### src/rtl/id_ex_stage_if.sv
// Bundle between the ID side (forwarding selects, stage results, hazard inputs)
// and the ID/EX register outputs that feed EX and the forwarding unit.
interface id_ex_stage_if #(
  parameter int DATA_W = 16,
  parameter int CTRL_W = 8
);
  logic              id_valid;
  logic [3:0]        idreg1;
  logic [3:0]        idreg2;
  logic [DATA_W-1:0] id_rd1;
  logic [DATA_W-1:0] id_rd2;
  logic [DATA_W-1:0] id_r0;
  logic [3:0]        id_regDest;
  logic [1:0]        id_w;
  logic              id_memRead;
  logic [CTRL_W-1:0] id_ctrl;
  logic [1:0]        Op1Fwd;
  logic [1:0]        Op2Fwd;
  logic [1:0]        R0Fwd;
  logic [DATA_W-1:0] ex_result;
  logic [DATA_W-1:0] m_result;
  logic [DATA_W-1:0] wb_result;
  logic [DATA_W-1:0] ex_r0result;
  logic [DATA_W-1:0] m_r0result;
  logic [DATA_W-1:0] wb_r0result;
  logic              ex_busy;
  logic              flush;
  logic [1:0]        exW;
  logic [3:0]        exRegDest;
  logic              ex_valid;
  logic              ex_memRead;
  logic [DATA_W-1:0] ex_op1;
  logic [DATA_W-1:0] ex_op2;
  logic [DATA_W-1:0] ex_r0;
  logic [CTRL_W-1:0] ex_ctrl;
  logic              stall;
  logic [15:0]       stall_count;

  modport master (
    output id_valid, idreg1, idreg2, id_rd1, id_rd2, id_r0, id_regDest, id_w,
           id_memRead, id_ctrl, Op1Fwd, Op2Fwd, R0Fwd, ex_result, m_result,
           wb_result, ex_r0result, m_r0result, wb_r0result, ex_busy, flush,
    input  exW, exRegDest, ex_valid, ex_memRead, ex_op1, ex_op2, ex_r0,
           ex_ctrl, stall, stall_count
  );

  modport slave (
    input  id_valid, idreg1, idreg2, id_rd1, id_rd2, id_r0, id_regDest, id_w,
           id_memRead, id_ctrl, Op1Fwd, Op2Fwd, R0Fwd, ex_result, m_result,
           wb_result, ex_r0result, m_r0result, wb_r0result, ex_busy, flush,
    output exW, exRegDest, ex_valid, ex_memRead, ex_op1, ex_op2, ex_r0,
           ex_ctrl, stall, stall_count
  );
endinterface

### src/rtl/id_ex_stage.sv
// ID/EX pipeline register: resolves forwarded operands, inserts load-use bubbles,
// freezes on multi-cycle EX ops, flushes on taken branches, counts stall cycles.
module id_ex_stage #(
  parameter int DATA_W = 16,
  parameter int CTRL_W = 8
) (
  input  logic         clk,
  input  logic         rst,
  id_ex_stage_if.slave bus
);

  logic [DATA_W-1:0] op1_fwd, op2_fwd, r0_fwd;

  logic              ex_valid_q, ex_valid_d;
  logic [1:0]        exW_q, exW_d;
  logic [3:0]        exRegDest_q, exRegDest_d;
  logic              ex_memRead_q, ex_memRead_d;
  logic [DATA_W-1:0] ex_op1_q, ex_op1_d;
  logic [DATA_W-1:0] ex_op2_q, ex_op2_d;
  logic [DATA_W-1:0] ex_r0_q, ex_r0_d;
  logic [CTRL_W-1:0] ex_ctrl_q, ex_ctrl_d;
  logic [15:0]       stall_count_q, stall_count_d;

  logic lu;
  logic stall;

  always_comb begin
    op1_fwd = bus.id_rd1;
    case (bus.Op1Fwd)
      2'b01:   op1_fwd = bus.ex_result;
      2'b10:   op1_fwd = bus.m_result;
      2'b11:   op1_fwd = bus.wb_result;
      default: op1_fwd = bus.id_rd1;
    endcase
  end

  always_comb begin
    op2_fwd = bus.id_rd2;
    case (bus.Op2Fwd)
      2'b01:   op2_fwd = bus.ex_result;
      2'b10:   op2_fwd = bus.m_result;
      2'b11:   op2_fwd = bus.wb_result;
      default: op2_fwd = bus.id_rd2;
    endcase
  end

  always_comb begin
    r0_fwd = bus.id_r0;
    case (bus.R0Fwd)
      2'b01:   r0_fwd = bus.ex_r0result;
      2'b10:   r0_fwd = bus.m_r0result;
      2'b11:   r0_fwd = bus.wb_r0result;
      default: r0_fwd = bus.id_r0;
    endcase
  end

  // Hazard looks at the registered EX slot, i.e. the instruction ahead of ID.
  assign lu = bus.id_valid & ex_valid_q & ex_memRead_q & exW_q[0] &
              ((exRegDest_q == bus.idreg1) | (exRegDest_q == bus.idreg2));

  assign stall = (lu | bus.ex_busy) & ~bus.flush;

  always_comb begin
    ex_valid_d   = ex_valid_q;
    exW_d        = exW_q;
    exRegDest_d  = exRegDest_q;
    ex_memRead_d = ex_memRead_q;
    ex_op1_d     = ex_op1_q;
    ex_op2_d     = ex_op2_q;
    ex_r0_d      = ex_r0_q;
    ex_ctrl_d    = ex_ctrl_q;
    if (bus.flush || (!bus.ex_busy && (lu || !bus.id_valid))) begin
      ex_valid_d   = 1'b0;
      exW_d        = 2'b00;
      exRegDest_d  = 4'd0;
      ex_memRead_d = 1'b0;
      ex_op1_d     = '0;
      ex_op2_d     = '0;
      ex_r0_d      = '0;
      ex_ctrl_d    = '0;
    end else if (!bus.ex_busy) begin
      ex_valid_d   = 1'b1;
      exW_d        = bus.id_w;
      exRegDest_d  = bus.id_regDest;
      ex_memRead_d = bus.id_memRead;
      ex_op1_d     = op1_fwd;
      ex_op2_d     = op2_fwd;
      ex_r0_d      = r0_fwd;
      ex_ctrl_d    = bus.id_ctrl;
    end
  end

  assign stall_count_d = (stall && (stall_count_q != 16'hFFFF)) ?
                         stall_count_q + 16'd1 : stall_count_q;

  always_ff @(posedge clk) begin
    if (rst) begin
      ex_valid_q    <= 1'b0;
      exW_q         <= 2'b00;
      exRegDest_q   <= 4'd0;
      ex_memRead_q  <= 1'b0;
      ex_op1_q      <= '0;
      ex_op2_q      <= '0;
      ex_r0_q       <= '0;
      ex_ctrl_q     <= '0;
      stall_count_q <= 16'd0;
    end else begin
      ex_valid_q    <= ex_valid_d;
      exW_q         <= exW_d;
      exRegDest_q   <= exRegDest_d;
      ex_memRead_q  <= ex_memRead_d;
      ex_op1_q      <= ex_op1_d;
      ex_op2_q      <= ex_op2_d;
      ex_r0_q       <= ex_r0_d;
      ex_ctrl_q     <= ex_ctrl_d;
      stall_count_q <= stall_count_d;
    end
  end

  assign bus.ex_valid    = ex_valid_q;
  assign bus.exW         = exW_q;
  assign bus.exRegDest   = exRegDest_q;
  assign bus.ex_memRead  = ex_memRead_q;
  assign bus.ex_op1      = ex_op1_q;
  assign bus.ex_op2      = ex_op2_q;
  assign bus.ex_r0       = ex_r0_q;
  assign bus.ex_ctrl     = ex_ctrl_q;
  assign bus.stall       = stall;
  assign bus.stall_count = stall_count_q;

endmodule

### src/flat_wrapper.sv
// flat-port wrapper written by rule: the top's interface ports become plain ports
module id_ex_stage_flat 
#(
  parameter int DATA_W = 16,
  parameter int CTRL_W = 8
)
  (clk, rst, bus_id_valid, bus_idreg1, bus_idreg2, bus_id_rd1, bus_id_rd2, bus_id_r0, bus_id_regDest, bus_id_w, bus_id_memRead, bus_id_ctrl, bus_Op1Fwd, bus_Op2Fwd, bus_R0Fwd, bus_ex_result, bus_m_result, bus_wb_result, bus_ex_r0result, bus_m_r0result, bus_wb_r0result, bus_ex_busy, bus_flush, bus_exW, bus_exRegDest, bus_ex_valid, bus_ex_memRead, bus_ex_op1, bus_ex_op2, bus_ex_r0, bus_ex_ctrl, bus_stall, bus_stall_count);
  id_ex_stage_if #(.DATA_W(DATA_W), .CTRL_W(CTRL_W)) bus_i ();
  input  logic clk;
  input  logic rst;
  input wire logic [$bits(bus_i.id_valid)-1:0] bus_id_valid;
  input wire logic [$bits(bus_i.idreg1)-1:0] bus_idreg1;
  input wire logic [$bits(bus_i.idreg2)-1:0] bus_idreg2;
  input wire logic [$bits(bus_i.id_rd1)-1:0] bus_id_rd1;
  input wire logic [$bits(bus_i.id_rd2)-1:0] bus_id_rd2;
  input wire logic [$bits(bus_i.id_r0)-1:0] bus_id_r0;
  input wire logic [$bits(bus_i.id_regDest)-1:0] bus_id_regDest;
  input wire logic [$bits(bus_i.id_w)-1:0] bus_id_w;
  input wire logic [$bits(bus_i.id_memRead)-1:0] bus_id_memRead;
  input wire logic [$bits(bus_i.id_ctrl)-1:0] bus_id_ctrl;
  input wire logic [$bits(bus_i.Op1Fwd)-1:0] bus_Op1Fwd;
  input wire logic [$bits(bus_i.Op2Fwd)-1:0] bus_Op2Fwd;
  input wire logic [$bits(bus_i.R0Fwd)-1:0] bus_R0Fwd;
  input wire logic [$bits(bus_i.ex_result)-1:0] bus_ex_result;
  input wire logic [$bits(bus_i.m_result)-1:0] bus_m_result;
  input wire logic [$bits(bus_i.wb_result)-1:0] bus_wb_result;
  input wire logic [$bits(bus_i.ex_r0result)-1:0] bus_ex_r0result;
  input wire logic [$bits(bus_i.m_r0result)-1:0] bus_m_r0result;
  input wire logic [$bits(bus_i.wb_r0result)-1:0] bus_wb_r0result;
  input wire logic [$bits(bus_i.ex_busy)-1:0] bus_ex_busy;
  input wire logic [$bits(bus_i.flush)-1:0] bus_flush;
  output wire logic [$bits(bus_i.exW)-1:0] bus_exW;
  output wire logic [$bits(bus_i.exRegDest)-1:0] bus_exRegDest;
  output wire logic [$bits(bus_i.ex_valid)-1:0] bus_ex_valid;
  output wire logic [$bits(bus_i.ex_memRead)-1:0] bus_ex_memRead;
  output wire logic [$bits(bus_i.ex_op1)-1:0] bus_ex_op1;
  output wire logic [$bits(bus_i.ex_op2)-1:0] bus_ex_op2;
  output wire logic [$bits(bus_i.ex_r0)-1:0] bus_ex_r0;
  output wire logic [$bits(bus_i.ex_ctrl)-1:0] bus_ex_ctrl;
  output wire logic [$bits(bus_i.stall)-1:0] bus_stall;
  output wire logic [$bits(bus_i.stall_count)-1:0] bus_stall_count;
  assign bus_i.id_valid = bus_id_valid;
  assign bus_i.idreg1 = bus_idreg1;
  assign bus_i.idreg2 = bus_idreg2;
  assign bus_i.id_rd1 = bus_id_rd1;
  assign bus_i.id_rd2 = bus_id_rd2;
  assign bus_i.id_r0 = bus_id_r0;
  assign bus_i.id_regDest = bus_id_regDest;
  assign bus_i.id_w = bus_id_w;
  assign bus_i.id_memRead = bus_id_memRead;
  assign bus_i.id_ctrl = bus_id_ctrl;
  assign bus_i.Op1Fwd = bus_Op1Fwd;
  assign bus_i.Op2Fwd = bus_Op2Fwd;
  assign bus_i.R0Fwd = bus_R0Fwd;
  assign bus_i.ex_result = bus_ex_result;
  assign bus_i.m_result = bus_m_result;
  assign bus_i.wb_result = bus_wb_result;
  assign bus_i.ex_r0result = bus_ex_r0result;
  assign bus_i.m_r0result = bus_m_r0result;
  assign bus_i.wb_r0result = bus_wb_r0result;
  assign bus_i.ex_busy = bus_ex_busy;
  assign bus_i.flush = bus_flush;
  assign bus_exW = bus_i.exW;
  assign bus_exRegDest = bus_i.exRegDest;
  assign bus_ex_valid = bus_i.ex_valid;
  assign bus_ex_memRead = bus_i.ex_memRead;
  assign bus_ex_op1 = bus_i.ex_op1;
  assign bus_ex_op2 = bus_i.ex_op2;
  assign bus_ex_r0 = bus_i.ex_r0;
  assign bus_ex_ctrl = bus_i.ex_ctrl;
  assign bus_stall = bus_i.stall;
  assign bus_stall_count = bus_i.stall_count;
  id_ex_stage #(.DATA_W(DATA_W), .CTRL_W(CTRL_W)) u_core (.clk(clk), .rst(rst), .bus(bus_i));
endmodule
### config.mk
export PLATFORM = asap7
export DESIGN_NAME = id_ex_stage_flat
export DESIGN_NICKNAME = d
export VERILOG_FILES = /design/src/rtl/id_ex_stage_if.sv /design/src/rtl/id_ex_stage.sv /design/src/flat_wrapper.sv
export SDC_FILE = /design/constraint.sdc
export NUM_CORES = 1
export LEC_CHECK = 0
export ABC_AREA = 0
export ABC_CLOCK_PERIOD_IN_PS = 845
export BUFFER_PORTS_ARGS = -buffer_cell BUFx2_ASAP7_75t_R
export CELL_PAD_IN_SITES_DETAIL_PLACEMENT = 1
export CELL_PAD_IN_SITES_GLOBAL_PLACEMENT = 1
export CORE_ASPECT_RATIO = 0.6
export CORE_MARGIN = 2
export CORE_UTILIZATION = 39
export CORNER = TC
export CTS_CLUSTER_DIAMETER = 25
export DETAILED_ROUTE_END_ITERATION = 7
export PLACE_DENSITY_LB_ADDON = 0.3
export SYNTH_ARGS = -nofsm -noshare
export SYNTH_HDL_FRONTEND = slang
export SYNTH_SLANG_ARGS = --single-unit
### constraint.sdc
# times in ps, capacitances in fF
create_clock -name clk -period 845 [get_ports clk]
set_input_delay 42.25 -clock clk [delete_from_list [all_inputs] [get_ports clk]]
set_output_delay 42.25 -clock clk [all_outputs]
set_load 3 [all_outputs]
==> results list, run 1 <==
- Along the worst hold path, the cell count comes to 3.
- IR analysis of the VDD net gives a maximum drop of 0.001139 V.
- Of the total synthesized cell area, the portion taken by XOR and XNOR cells is 0.03045.
- In the finished design, the share of the clock period the worst path needs comes to 0.4573.
- The die covers 339.4 sq um.
- In the final layout, the share of cells above drive strength 1 is 0.5123.
- H-tree depth: 3
* Synth warn: 1
* Setup slack on the worst flop-to-flop path: 459 ps
- Cell area reported after detailed placement: 98.05 sq um
- Summing all non-filler instances in the final layout gives an area of 101.2 sq um.
- In the final routing, the length of wire on M2 measures 963 microns.
- Hold path endpoint: u_core.bus.exRegDest[3]
- After detailed routing, the average wire length per cell comes to between 2 and 2.5 microns.
- Number of diodes added for antenna fixing: 0
- Counting flops and latches in the post-synthesis netlist gives 80.
* Total Power Consumption: 0.2844 mW
- Number of cell instances on the worst register-to-register path: 6
* Relative slew slack: 0.09017
* Power Density: 2812 mW/mm^2
- Total M4 wirelength after detailed routing: 384 microns
- Worst Path Buf+Inv: 0
* Boundary Pins: about 260
* DRC violation count after routing: 0
- Along the worst path, the maximum fanout reaches 64.
- Static Leak: between 90 and 100 nW
* Sequential area share after synthesis: 0.2917
* Detailed-router iteration count before antenna repair: 4
- The initialized floorplan defines 40 standard-cell rows.
- Setup violations remaining at the end of the flow were counted as 0.
* Synthesized instance count: 740
- Clock period minus final worst setup slack: 386.4 ps
- Using the TritonRoute via totals, the vias-per-cell ratio works out to around 6.7.
- Max Fclk: 2588 MHz
- Area grow syn2layout: 26.49%
- After synthesis, the largest family of logic cells by area is simple AND/OR/NAND/NOR gates.
* Setup repair after global routing missed its margin: no
- For this configuration, the core starts out at a cell density of 0.4021.
* Number of clock sinks: 80
* Source of the worst hold timing path: bus_id_regDest[3]
- The mapped netlist covers approximately 80 sq um.
- Measured on the finished design, the core utilization comes to 0.5087.
- M3 wirelength from detailed routing: approximately 940 microns
* CTS Buf Count: 9
- For this run the aggregate overflow at the end of global routing stands at 0.
- Final Worst Setup Slack: 458.6 ps
- The final hold violation count is 0.
- Compound-cell area share of the yosys netlist: 0.2565
- Counting along the longest clock path gives a buffer depth of 2.
- Entering global routing, the biggest net connects 66 pins.
* Final #Nets: 1,147
* Top metal layer carrying routed signals: M5
- Critical Path Start: u_core.bus.exRegDest[3]
- Input and output buffers added on the ports amount to 258.
- HPWL Detailed: between 2000 and 2500 microns
* Number of max-cap violations: 0
- In this run the horizontal extent of the chip is 22.49 microns.
* Max stage delay cell, worst path: OA211x2_ASAP7_75t_R
* Clock tree root buffer cell: BUFx4_ASAP7_75t_R
* Final estimated routing congestion in global placement: approximately 0.56
* Chip Height: 15.09 microns
- Routed Antenna Nets: 0
- STA classifies the critical path endpoint as a flop.
- Worst setup timing slack at the placement stage: around 470 ps
* Core area: roughly 200 sq um
- Fraction of the mapped netlist area in adder cells: 0
* Post-Route Skew: 8.224 ps
- Summed negative setup slack over all endpoints: 0 ps
* CTS tree: done
* Kind of start point of the critical path: flop
- Max stage delay on crit path: 82 ps
- The most numerous cell type found on the critical path is AO21x1_ASAP7_75t_R.
- Global-route wire length before repair: 3693 microns
- Non-filler instance count after layout: 1,054
- When the netlist entered floorplanning its net count stood at 918.
- Post-Syn Area per Cell: 0.1081 sq um
- Data arrival time of the critical path: 447 ps
* Placed instance count: 1,036
- Walking the worst path, the cells encountered are XNOR2x2 > OR4x1 > AO21x1 > AO21x1 > AND3x2 > OA211x2.
- Reg clk slew, reported paths: about 35 ps
* Vias in the first global route: 6,680
* Initial drt markers: about 120
- The worst register-to-register path begins at u_core.bus.exRegDest[3].
- Via Count: 7,059
- Clock latency on the worst-skew pair: 68 ps
- After clock tree synthesis, the repair step resized 0 gates.
* Total routed wirelength: 2506 microns
* Worst-Margin Slew: around 290 ps
- Area fraction in and, or, nand and nor cells after synthesis: 0.2886
* Global router's overall resource usage: 0.08558
* Fin Hold WS: 6.420 ps
- In this run the worst hold path is classified as input port to flop.
- The worst setup path is of the flop to flop kind.
* Status: completed
- STA puts the critical path data required time at about 900 ps.
- The count of pins over their slew limit came to 0.
* Number of different library cells in the post-synthesis netlist: 32
* Critical register-to-register path endpoint: u_core.bus.ex_r0[15]
* Kind of cell adding the most delay to the critical path: compound AO/OA/AOI/OAI gates
## synthesized netlist by cell type
| cell | n | share of area |
|---|---|---|
| AND2x2_ASAP7_75t_R | 83 | 0.091 |
| AND2x4_ASAP7_75t_R | 1 | 0.0018 |
| AND3x1_ASAP7_75t_R | 4 | 0.0044 |
| AND3x2_ASAP7_75t_R | 3 | 0.0038 |
| AND4x1_ASAP7_75t_R | 1 | 0.0013 |
| AND4x2_ASAP7_75t_R | 2 | 0.0029 |
| AND5x1_ASAP7_75t_R | 1 | 0.0015 |
| AO21x1_ASAP7_75t_R | 24 | 0.026 |
| AO222x2_ASAP7_75t_R | 3 | 0.0066 |
| AO22x1_ASAP7_75t_R | 3 | 0.0049 |
| AOI211x1_ASAP7_75t_R | 1 | 0.0022 |
| AOI21x1_ASAP7_75t_R | 1 | 0.0015 |
| BUFx2_ASAP7_75t_R | 44 | 0.040 |
| BUFx3_ASAP7_75t_R | 1 | 0.0011 |
| BUFx6f_ASAP7_75t_R | 1 | 0.0018 |
| DFFHQNx1_ASAP7_75t_R | 80 | 0.29 |
| INVx1_ASAP7_75t_R | 164 | 0.090 |
| NAND2x1_ASAP7_75t_R | 86 | 0.094 |
| NAND3x2_ASAP7_75t_R | 1 | 0.0036 |
| NOR2x1_ASAP7_75t_R | 7 | 0.0077 |
| NOR3x1_ASAP7_75t_R | 1 | 0.0020 |
| OA211x2_ASAP7_75t_R | 98 | 0.14 |
| OA21x2_ASAP7_75t_R | 4 | 0.0051 |
| OA221x2_ASAP7_75t_R | 1 | 0.0029 |
| OAI21x1_ASAP7_75t_R | 44 | 0.064 |
| OR2x2_ASAP7_75t_R | 8 | 0.0088 |
| OR2x4_ASAP7_75t_R | 1 | 0.0015 |
| OR3x1_ASAP7_75t_R | 47 | 0.051 |
| OR4x1_ASAP7_75t_R | 8 | 0.010 |
| OR5x1_ASAP7_75t_R | 2 | 0.0029 |
| XNOR2x1_ASAP7_75t_R | 2 | 0.0044 |
| XNOR2x2_ASAP7_75t_R | 13 | 0.026 |
## placed cells by master (no fill, tap or decap), drive strengths merged
master   synthesis  final
OR5              2      2
DFFHQN          80     80
AND5             1      1
NOR2             7      7
AND2            84     84
OAI21           44     44
AO222            3      3
OA221            1      1
AOI21            1      1
OA211           98     98
BUF             46    275
INV            164    166
NOR3             1      1
CKINVDC          0      3
AOI211           1      1
AO22             3      3
AND4             3      3
OR4              8      8
NAND2           86     86
OA21             4      4
AND3             7      7
OR3             47     47
XNOR2           15     15
OR2              9      9
NAND3            1      1
AO21            24     24
## what timing repair did
| item | 4_1_cts | 5_1_grt |
|---|---|---|
| hold endpoints to repair | 3 | 1 |
| hold buffers | 1 | 1 |
| setup buffers | 0 | 0 |
## layer usage
| metal | vias to the layer above | GRT usage |
|---|---|---|
| M1 | 2846 | - |
| M2 | 3580 | 0.1800 |
| M3 | 465 | 0.1368 |
| M4 | 168 | 0.06742 |
| M5 | 0 | 0.04301 |
| M6 | 0 | 0 |
| M7 | - | 0 |
## area by class of cell
class / count / area (sq um)
Fill cell: 1543 / 97.72
Multi-Input combinational cell: 450 / 46.03
Sequential cell: 80 / 23.33
Timing Repair Buffer: 264 / 19.30
Inverter: 164 / 7.203
Tap cell: 80 / 2.333
Clock buffer: 11 / 1.793
Clock inverter: 5 / 1.166
## tightest hold or removal path, cell delays in order
cell	delay, ps
BUFx2_ASAP7_75t_R	15
AO21x1_ASAP7_75t_R	18
AND2x2_ASAP7_75t_R	18
## worst max path at each step
stage	endpoint	slack [ps]	depth (start not counted)
2_1_floorplan	u_core.bus.stall_count[2]	552	6
3_3_place_gp	u_core.bus.ex_r0[15]	470	6
3_5_place_dp	u_core.bus.ex_r0[15]	465	6
4_1_cts	u_core.bus.ex_op2[8]	463	6
5_1_grt	u_core.bus.ex_r0[15]	441	6
6_report	u_core.bus.ex_r0[15]	459	6
## flip-flops by register name, summed over array words and instances (netlist names)
signal	flops
u_core.bus.ex_valid	1
u_core.bus.ex_ctrl	8
u_core.bus.stall_count	16
u_core.bus.ex_op1	16
u_core.bus.ex_r0	16
u_core.bus.ex_memRead	1
u_core.bus.exW	2
u_core.bus.exRegDest	4
u_core.bus.ex_op2	16
## logic make-up (layout without fill, tap and decap cells)
group           Yosys count  after routing
buf+inv                 210            444
flops                    80             80
xor+xnor                 15             15
simple gates            256            256
compound gates          179            179
## report_power, final
| part | switching [mW] | internal, mW |
|---|---|---|
| Combinational | 0.0346 | 0.0379 |
| Clock | 0.0476 | 0.0472 |
| Sequential | 0.00196 | 0.115 |
| Total | 0.0842 | 0.200 |
Power figures use the tool's default switching activity.
==> run 2, diff against run 1 <==
- ABC_CLOCK_PERIOD_IN_PS: 845 -> 345
- CORE_UTILIZATION: 39 -> 33
- clock period: 845 -> 345 ps (I/O delays scaled with it)
==> run 2 against run 1 <==
Against the previous run: sequential power increased by 150%; first-iteration DRC count increased by 28%; wire length increased by 4.3%; clock power increased by 120%; design area increased by 2.8%; largest cell class unchanged; total power increased by 140%; worst hold slack got worse by 2.4 ps; sequential share of layout area decreased by 0.62 points; non-clock buffer count increased by 40; combinational power increased to 2.6 times the previous value; largest power group unchanged.
==> results list, run 2 (synthesized netlist as in run 1, its figures left out) <==
- Leading cell types in the layout, fill and taps excluded: 292 x BUFx2_ASAP7_75t_R, 163 x INVx1_ASAP7_75t_R, 98 x OA211x2_ASAP7_75t_R, 85 x NAND2x1_ASAP7_75t_R, 83 x AND2x2_ASAP7_75t_R (was 260 x BUFx2_ASAP7_75t_R, 163 x INVx1_ASAP7_75t_R, 98 x OA211x2_ASAP7_75t_R, 86 x NAND2x1_ASAP7_75t_R, 83 x AND2x2_ASAP7_75t_R).
* Number of clock sinks: 80 (unchanged)
- Final worst-path cycle share: 0.9884 (was 0.4573)
* Die extent in x: 24.10 microns (was 22.49 microns)
* M3 wirelength from detailed routing: 1016 microns (was 944 microns)
- Worst path most repeated cell: AO21x1_ASAP7_75t_R (unchanged)
* Core area: 238.0 sq um (was 198.9 sq um)
- The final total power was 0.6775 mW (was 0.2844 mW).
- Buffers from clock root to sink, at most: 2 (unchanged)
- The critical path data required time is 407 ps (was 906 ps).
- Data arrival time of the critical path: 403 ps (was 447 ps)
- Power Density: 6516 mW/mm^2 (was 2812 mW/mm^2)
- Fin Hold WS: 4.014 ps (was 6.420 ps)
* Setup slack on the worst flop-to-flop path: 4 ps (was 459 ps)
- The post-place setup slack is 17.93 ps (was 465.1 ps).
- The max-cap violation count is 0 (unchanged).
- The M4 layer wire length in the routed design came to 349 microns (was 384 microns).
* Vias in the first global route: 7,102 (was 6,680)
- Chip Height: 16.06 microns (was 15.09 microns)
* Non-filler instance count after layout: 1,102 (was 1,054)
* Post-Route Skew: 4.871 ps (was 8.224 ps)
- The post-route M2 wirelength is 966 microns (was 963 microns).
- The worst-path maximum fanout was 64 (unchanged).
* Peak VDD IR: 0.002892 V (was 0.001139 V)
- Average wire per cell in the routed design: 2.371 microns (was 2.378 microns)
- Layout cell share with drive strength beyond 1: 0.5325 (was 0.5123)
* Top metal layer carrying routed signals: M5 (unchanged)
- Via Count: 7,203 (was 7,059)
- Total setup violations reported at the end of the flow: 0 (unchanged)
- Boundary Pins: 259 (unchanged)
* Final hold vios: 0 (unchanged)
- The standard-cell row count came to 44 (was 40).
- The total inserted antenna cells is 0 (unchanged).
* Maximum number of pins on one net before global-route repair: 67 (was 66)
- The utilization after layout came to 0.4368 (was 0.5087).
- The worst stage delay on the critical path was 66 ps (was 82 ps).
* Clock tree root buffer cell: BUFx4_ASAP7_75t_R (unchanged)
* Worst-Margin Slew: 156.6 ps (was 291.1 ps)
- Sort of element at the end of the critical path: flop (unchanged)
- Status: completed (unchanged)
- The clock period minus worst slack was 341.0 ps (was 386.4 ps).
* Slew Viols, Final: 0 (unchanged)
- The first-iteration detailed-routing DRC count was 150 (was 117).
- Initial Util: 0.3360 (was 0.4021)
- The type of the most critical hold path is input port to flop (unchanged).
- H-tree depth: 3 (unchanged)
- The number of clock buffers inserted by TritonCTS was 9 (unchanged).
* Static Leak: 94.73 nW (was 91.12 nW)
- Total routed wirelength: 2613 microns (was 2506 microns)
- CTS tree: done (unchanged)
- The worst relative slew slack came to 0.5107 (was 0.09017).
- Global-route wire length before repair: 3917 microns (was 3693 microns)
- Overall overflow remaining after global route: 0 (unchanged)
- Critical path start-end classification: flop to flop (unchanged)
- Leading cell type in the layout, fill and taps excluded: BUFx2_ASAP7_75t_R (unchanged)
- Clock latency on the worst-skew pair: 67 ps (was 68 ps)
- Max stage delay cell, worst path: DFFHQNx1_ASAP7_75t_R (was OA211x2_ASAP7_75t_R)
* Global router's overall resource usage: 0.07973 (was 0.08558)
* Final Worst Setup Slack: 4.009 ps (was 458.6 ps)
* Fill count: 1,734 (was 1,543)
- # port buffers: 258 (unchanged)
* Routed Antenna Nets: 0 (unchanged)
- Crit path cell chain: XNOR2x2 > OR4x1 > AO21x1 > AO21x1 > AND3x2 > BUFx10 > OA211x2 (was XNOR2x2 > OR4x1 > AO21x1 > AO21x1 > AND3x2 > OA211x2)
- Detailed-router iteration count before antenna repair: 4 (unchanged)
- The detail-routed via count per cell was 6.536 (was 6.697).
- The floorplan die area is 387.0 sq um (was 339.4 sq um).
* DRC violation count after routing: 0 (unchanged)
- The total placed cells including tap cells is 1,052 (was 1,036).
- Area grow syn2layout: 30.01% (was 26.49%)
- The placed wire-length estimate after detailed placement was 2086 microns (was 2013 microns).
- Final #Nets: 1,187 (was 1,147)
- Reg clk slew, reported paths: 28 ps (was 35 ps)
- The final weighted congestion in routability-driven placement was 0.5603 (was 0.5636).
- The highest attainable clock frequency was 2933 MHz (was 2588 MHz).
- Kind of start point of the critical path: flop (unchanged)
-- run 2: changes by cell type in the layout (fill, tap and decap cells not counted), sizes merged --
cell,change
BUF,+41
INV,+2
CKINVDC,-3
-- run 2: through the flow --
| stage | TNS (ps) | cell area (sq um) |
|---|---|---|
| floorplan | 0 | 79.97 |
| global placement | 0 | 99.33 |
| detailed placement | 0 | 99.33 |
| CTS | 0 | 103.6 |
| global route | -0.3506 | 104.0 |
| finish | 0 | 104.0 |
-- run 2: path summary, 6_finish.rpt --
kind | end | depth (start not counted) | startpoint
worst min-delay path | u_core.bus.exRegDest[3] | 4 | bus_id_regDest[3]
worst max register to register | u_core.bus.ex_op2[8] | 7 | u_core.bus.exRegDest[1]
worst max-delay path | u_core.bus.ex_op2[8] | 7 | u_core.bus.exRegDest[1]
worst min register to register | u_core.bus.stall_count[15] | 1 | u_core.bus.stall_count[15]
-- run 2: power breakdown --
group / leakage [nW] / switching, mW / total (mW) / internal (mW)
registers: 17.7 / 0.00471 / 0.287 / 0.282
logic: 74.4 / 0.0883 / 0.187 / 0.0985
clock network: 2.65 / 0.106 / 0.204 / 0.0976
total: 94.7 / 0.199 / 0.677 / 0.478
-- run 2: layer usage --
metal  track usage  vias to the layer above
M7               0                        -
M6               0                        0
M5         0.05239                        0
M4         0.05706                      200
M3          0.1307                      429
M2          0.1578                     3647
M1               -                     2927
-- run 2: cell type report --
class                      instances  area (sq um)  area share
clock buffer                      12         1.633     0.01571
clock inverter                     4        0.3937    0.003786
inverter                         164         7.203     0.06927
multi-input combinational        450         46.09      0.4433
sequential                        80         23.33      0.2244
tap                               88         2.566     0.02468
timing repair buffer             304         22.76      0.2189
-- run 2: critical path, delay by kind of cell (launching register included) --
family,cells,cell delay (ps)
buffers and inverters,1,28
AOI/OAI and AO/OA,3,109
DFF,1,66
xor gates and xnor gates,1,41
and+or+nand+nor,2,70
-- run 2: repair_timing --
item / 4_1_cts / 5_1_grt
hold endpoints to repair: 18 / 4
hold buffers: 29 / 4
resized for setup: 1 / 2
setup buffers: 1 / 0
pin swaps: 1 / 2
setup endpoints to repair: 1 / 3
==> run 3, diff against run 2 <==
- CORE_MARGIN: 2 -> not set
==> run 3 against run 2 <==
Against the previous run: total power up 2.6%; combinational power barely moved; maximum frequency is 3.5% higher; register-to-register slack improved by 12 ps; sequential power about the same; count of clock-buffer cells in the layout rose by 1; clock power is 9% higher; global-route usage grew 1.1 points; largest power group unchanged; clock skew grew 0.10 ps; critical endpoint is now u_core.bus.ex_r0[15].
==> results list, run 3 (synthesized netlist as in run 1, its figures left out) <==
* Status: completed (unchanged)
- The post-place setup slack came to 23.31 ps (was 17.93 ps).
- The category of the critical setup timing path was flop to flop (unchanged).
- The number of design rule violations left after detail routing is 0 (unchanged).
- The source of the critical timing path is u_core.bus.exRegDest[0] (was u_core.bus.exRegDest[1]).
- Initial drt markers: 151 (was 150)
* Reg-to-reg startpoint: u_core.bus.exRegDest[0] (was u_core.bus.exRegDest[1])
- The count of H-tree levels built during CTS came to 3 (unchanged).
* Setup repair after global routing missed its margin: no
- The detail-routed via count per cell is 6.578 (was 6.536).
* Data arrival time of the critical path: 390 ps (was 403 ps)
- Maximum number of pins on one net before global-route repair: 67 (unchanged)
- Clock period minus final worst setup slack: 329.5 ps (was 341.0 ps)
- Buffers from clock root to sink, at most: 2 (unchanged)
- The count of pins over their slew limit is 0 (unchanged).
- The highest-delay cell along the critical path is DFFHQNx1_ASAP7_75t_R (unchanged).
- The standard-cell row count came to 44 (unchanged).
- Final estimated routing congestion in global placement: 0.5634 (was 0.5603)
- Final hold vios: 0 (unchanged)
- Kind of start point of the critical path: flop (unchanged)
- The height of the chip is 14.06 microns (was 16.06 microns).
* Min-delay worst type: input port to flop (unchanged)
- The CTS clock-pin slew for the worst setup and hold paths was 27 ps (was 28 ps).
* Clock latency on the worst-skew pair: 67 ps (about the same)
- Setup slack on the worst flop-to-flop path: 16 ps (was 4 ps)
- The aggregate global routing overflow was 0 (unchanged).
* Static Leak: 94.82 nW (was 94.73 nW)
- Source of the worst hold timing path: bus_id_memRead (was bus_id_regDest[3])
- The layout overhead on the synthesized area was 30.10% (was 30.01%).
* Core area: 238.0 sq um (unchanged)
* Number of clock sinks: 80 (unchanged)
- Routed Antenna Nets: 0 (unchanged)
- The overall track demand over capacity in global routing came to 0.09111 (was 0.07973).
* Non-Filler Cell Area, Final: 104.0 sq um (about the same)
- The cell with the most instances on the worst path is AO21x1_ASAP7_75t_R (unchanged).
* Global-route wire length before repair: 3556 microns (was 3917 microns)
- Max stage delay on crit path: 66 ps (about the same)
- The placed wire-length estimate after detailed placement is 1814 microns (was 2086 microns).
- # port buffers: 258 (unchanged)
- The critical path data required time is 406 ps (was 407 ps).
- Endpoint of the most critical setup path: u_core.bus.ex_r0[15] (was u_core.bus.ex_op2[8])
* Power Density: 6683 mW/mm^2 (was 6516 mW/mm^2)
- The final critical-path share of the clock period is 0.9550 (was 0.9884).
* Max Fclk: 3035 MHz (was 2933 MHz)
- The worst-path maximum fanout came to 64 (unchanged).
- Number of instances on the worst hold path: 4 (unchanged)
* Critical register-to-register path endpoint: u_core.bus.ex_r0[15] (was u_core.bus.ex_op2[8])
- The detailed-routing iteration count for the pre-antenna-repair pass came to 4 (unchanged).
- The worst-case vdd ir drop was 0.002396 V (was 0.002892 V).
- The number of vias in the routed layout was 7,236 (was 7,203).
* Total routed wirelength: 2328 microns (was 2613 microns)
- The layout net count is 1,186 (was 1,187).
- The count of boundary I/O pins came to 259 (unchanged).
- The final sum of negative setup slack came to 0 ps (unchanged).
- CTS Buf Count: 9 (unchanged)
- Total setup violations reported at the end of the flow: 0 (unchanged)
- The final worst-path setup slack came to 15.54 ps (was 4.009 ps).
- Sort of element at the end of the critical path: flop (unchanged)
* Vias in the first global route: 7,133 (was 7,102)
* Initial Util: 0.3360 (unchanged)
- The cell area after placement came to 99.25 sq um (was 99.33 sq um).
- Die Footprint: 310.6 sq um (was 387.0 sq um)
- Fill count: 1,731 (was 1,734)
* Busiest grt layer: M2 (unchanged)
- The M3 track utilization from global routing came to 0.1513 (was 0.1307).
- Leading cell type in the layout, fill and taps excluded: BUFx2_ASAP7_75t_R (unchanged)
- The mean routed wirelength per cell is 2.116 microns (was 2.371 microns).
- Number of max-cap violations: 0 (unchanged)
- Leading cell types in the layout, fill and taps excluded: 292 x BUFx2_ASAP7_75t_R, 163 x INVx1_ASAP7_75t_R, 98 x OA211x2_ASAP7_75t_R, 85 x NAND2x1_ASAP7_75t_R, 83 x AND2x2_ASAP7_75t_R (unchanged)
* CTS tree: done (unchanged)
- Final core utilization: 0.4371 (was 0.4368)
* Total Power Consumption: 0.6953 mW (was 0.6775 mW)
- GR Layer Usage M4: 0.05627 (was 0.05706)
- The cell at the root of the clock tree was BUFx4_ASAP7_75t_R (unchanged).
- Worst-Margin Slew: 162.6 ps (was 156.6 ps)
- The horizontal die dimension came to 22.10 microns (was 24.10 microns).
- The total inserted antenna cells was 0 (unchanged).
- Crit path cell chain: XNOR2x2 > OR4x1 > AO21x1 > AO21x1 > AND3x2 > BUFx6f > OA211x2 (was XNOR2x2 > OR4x1 > AO21x1 > AO21x1 > AND3x2 > BUFx10 > OA211x2)
- Post-Route Skew: 4.976 ps (was 4.871 ps)
- Layout cell share with drive strength beyond 1: 0.5316 (was 0.5325)
- Relative slew slack: 0.4919 (was 0.5107)
* Number of cell instances on the worst register-to-register path: 7 (unchanged)
- The M2 demand-to-capacity share in global routing is 0.2060 (was 0.1578).
==> run 3: changes by cell type in the layout (fill, tap and decap cells not counted) <==
| cell | previous run | this run |
|---|---|---|
| BUFx24_ASAP7_75t_R | 1 | 2 |
| BUFx6f_ASAP7_75t_R | 5 | 6 |
| BUFx10_ASAP7_75t_R | 2 | 1 |
| INVx6_ASAP7_75t_R | 1 | 0 |
| BUFx3_ASAP7_75t_R | 7 | 6 |
| INVx5_ASAP7_75t_R | 2 | 1 |
==> run 3: stage by stage <==
step | hold slack [ps] | std cells
floorplan | 12.94 | 740
global placement | 39.36 | 1051
detailed placement | 39.57 | 1051
CTS | 0.3265 | 1098
global route | 0.8815 | 1100
finish | 3.262 | 1100
==> run 3: area by class of cell <==
cell class	count	area, sq um	area share
multi-input cells	450	46.09	0.4430
flip-flops and latches	80	23.33	0.2242
repair buffers	303	22.61	0.2173
inverters	164	7.203	0.06923
well taps	88	2.566	0.02466
clock buffers	13	2.070	0.01990
clock inverters	2	0.1750	0.001682
==> run 3: report_power, final <==
group,leakage (nW),switching (mW),internal (mW)
Clock,3.09,0.0993,0.122
Sequential,17.7,0.00477,0.282
Combinational,74.1,0.0882,0.0983
Total,94.8,0.192,0.503
==> run 3: worst min-delay path by stage <==
stage | endpoint | slack, ps
after floorplan | u_core.bus.stall_count[11] | 13
after global placement | u_core.bus.stall_count[15] | 39
after detailed placement | u_core.bus.stall_count[15] | 40
after CTS | u_core.bus.ex_ctrl[3] | 0.3
after global routing | u_core.bus.ex_memRead | 0.9
final | u_core.bus.ex_memRead | 3
==> run 3: routing by layer <==
layer  vias to the layer above  wire length [microns]
M3                         410                    910
M4                         176                    287
M5                           2                    158
M2                        3724                    971
M6                           0                      0
M7                           -                      0
M1                        2924                      -
==> run 3: timing repair <==
item                                    CTS  global route
hold buffers                             31             2
gates resized for setup                   1             0
endpoints found under the setup margin    1             0
setup buffers                             1             0
endpoints found under the hold margin    18             2
==> run 3: critical path, delay by kind of cell (launching register included) <==
family / cells / cell delay [ps]
flops: 1 / 66
xor+xnor: 1 / 41
buf+inv: 1 / 32
compound gates: 3 / 103
simple gates: 2 / 69
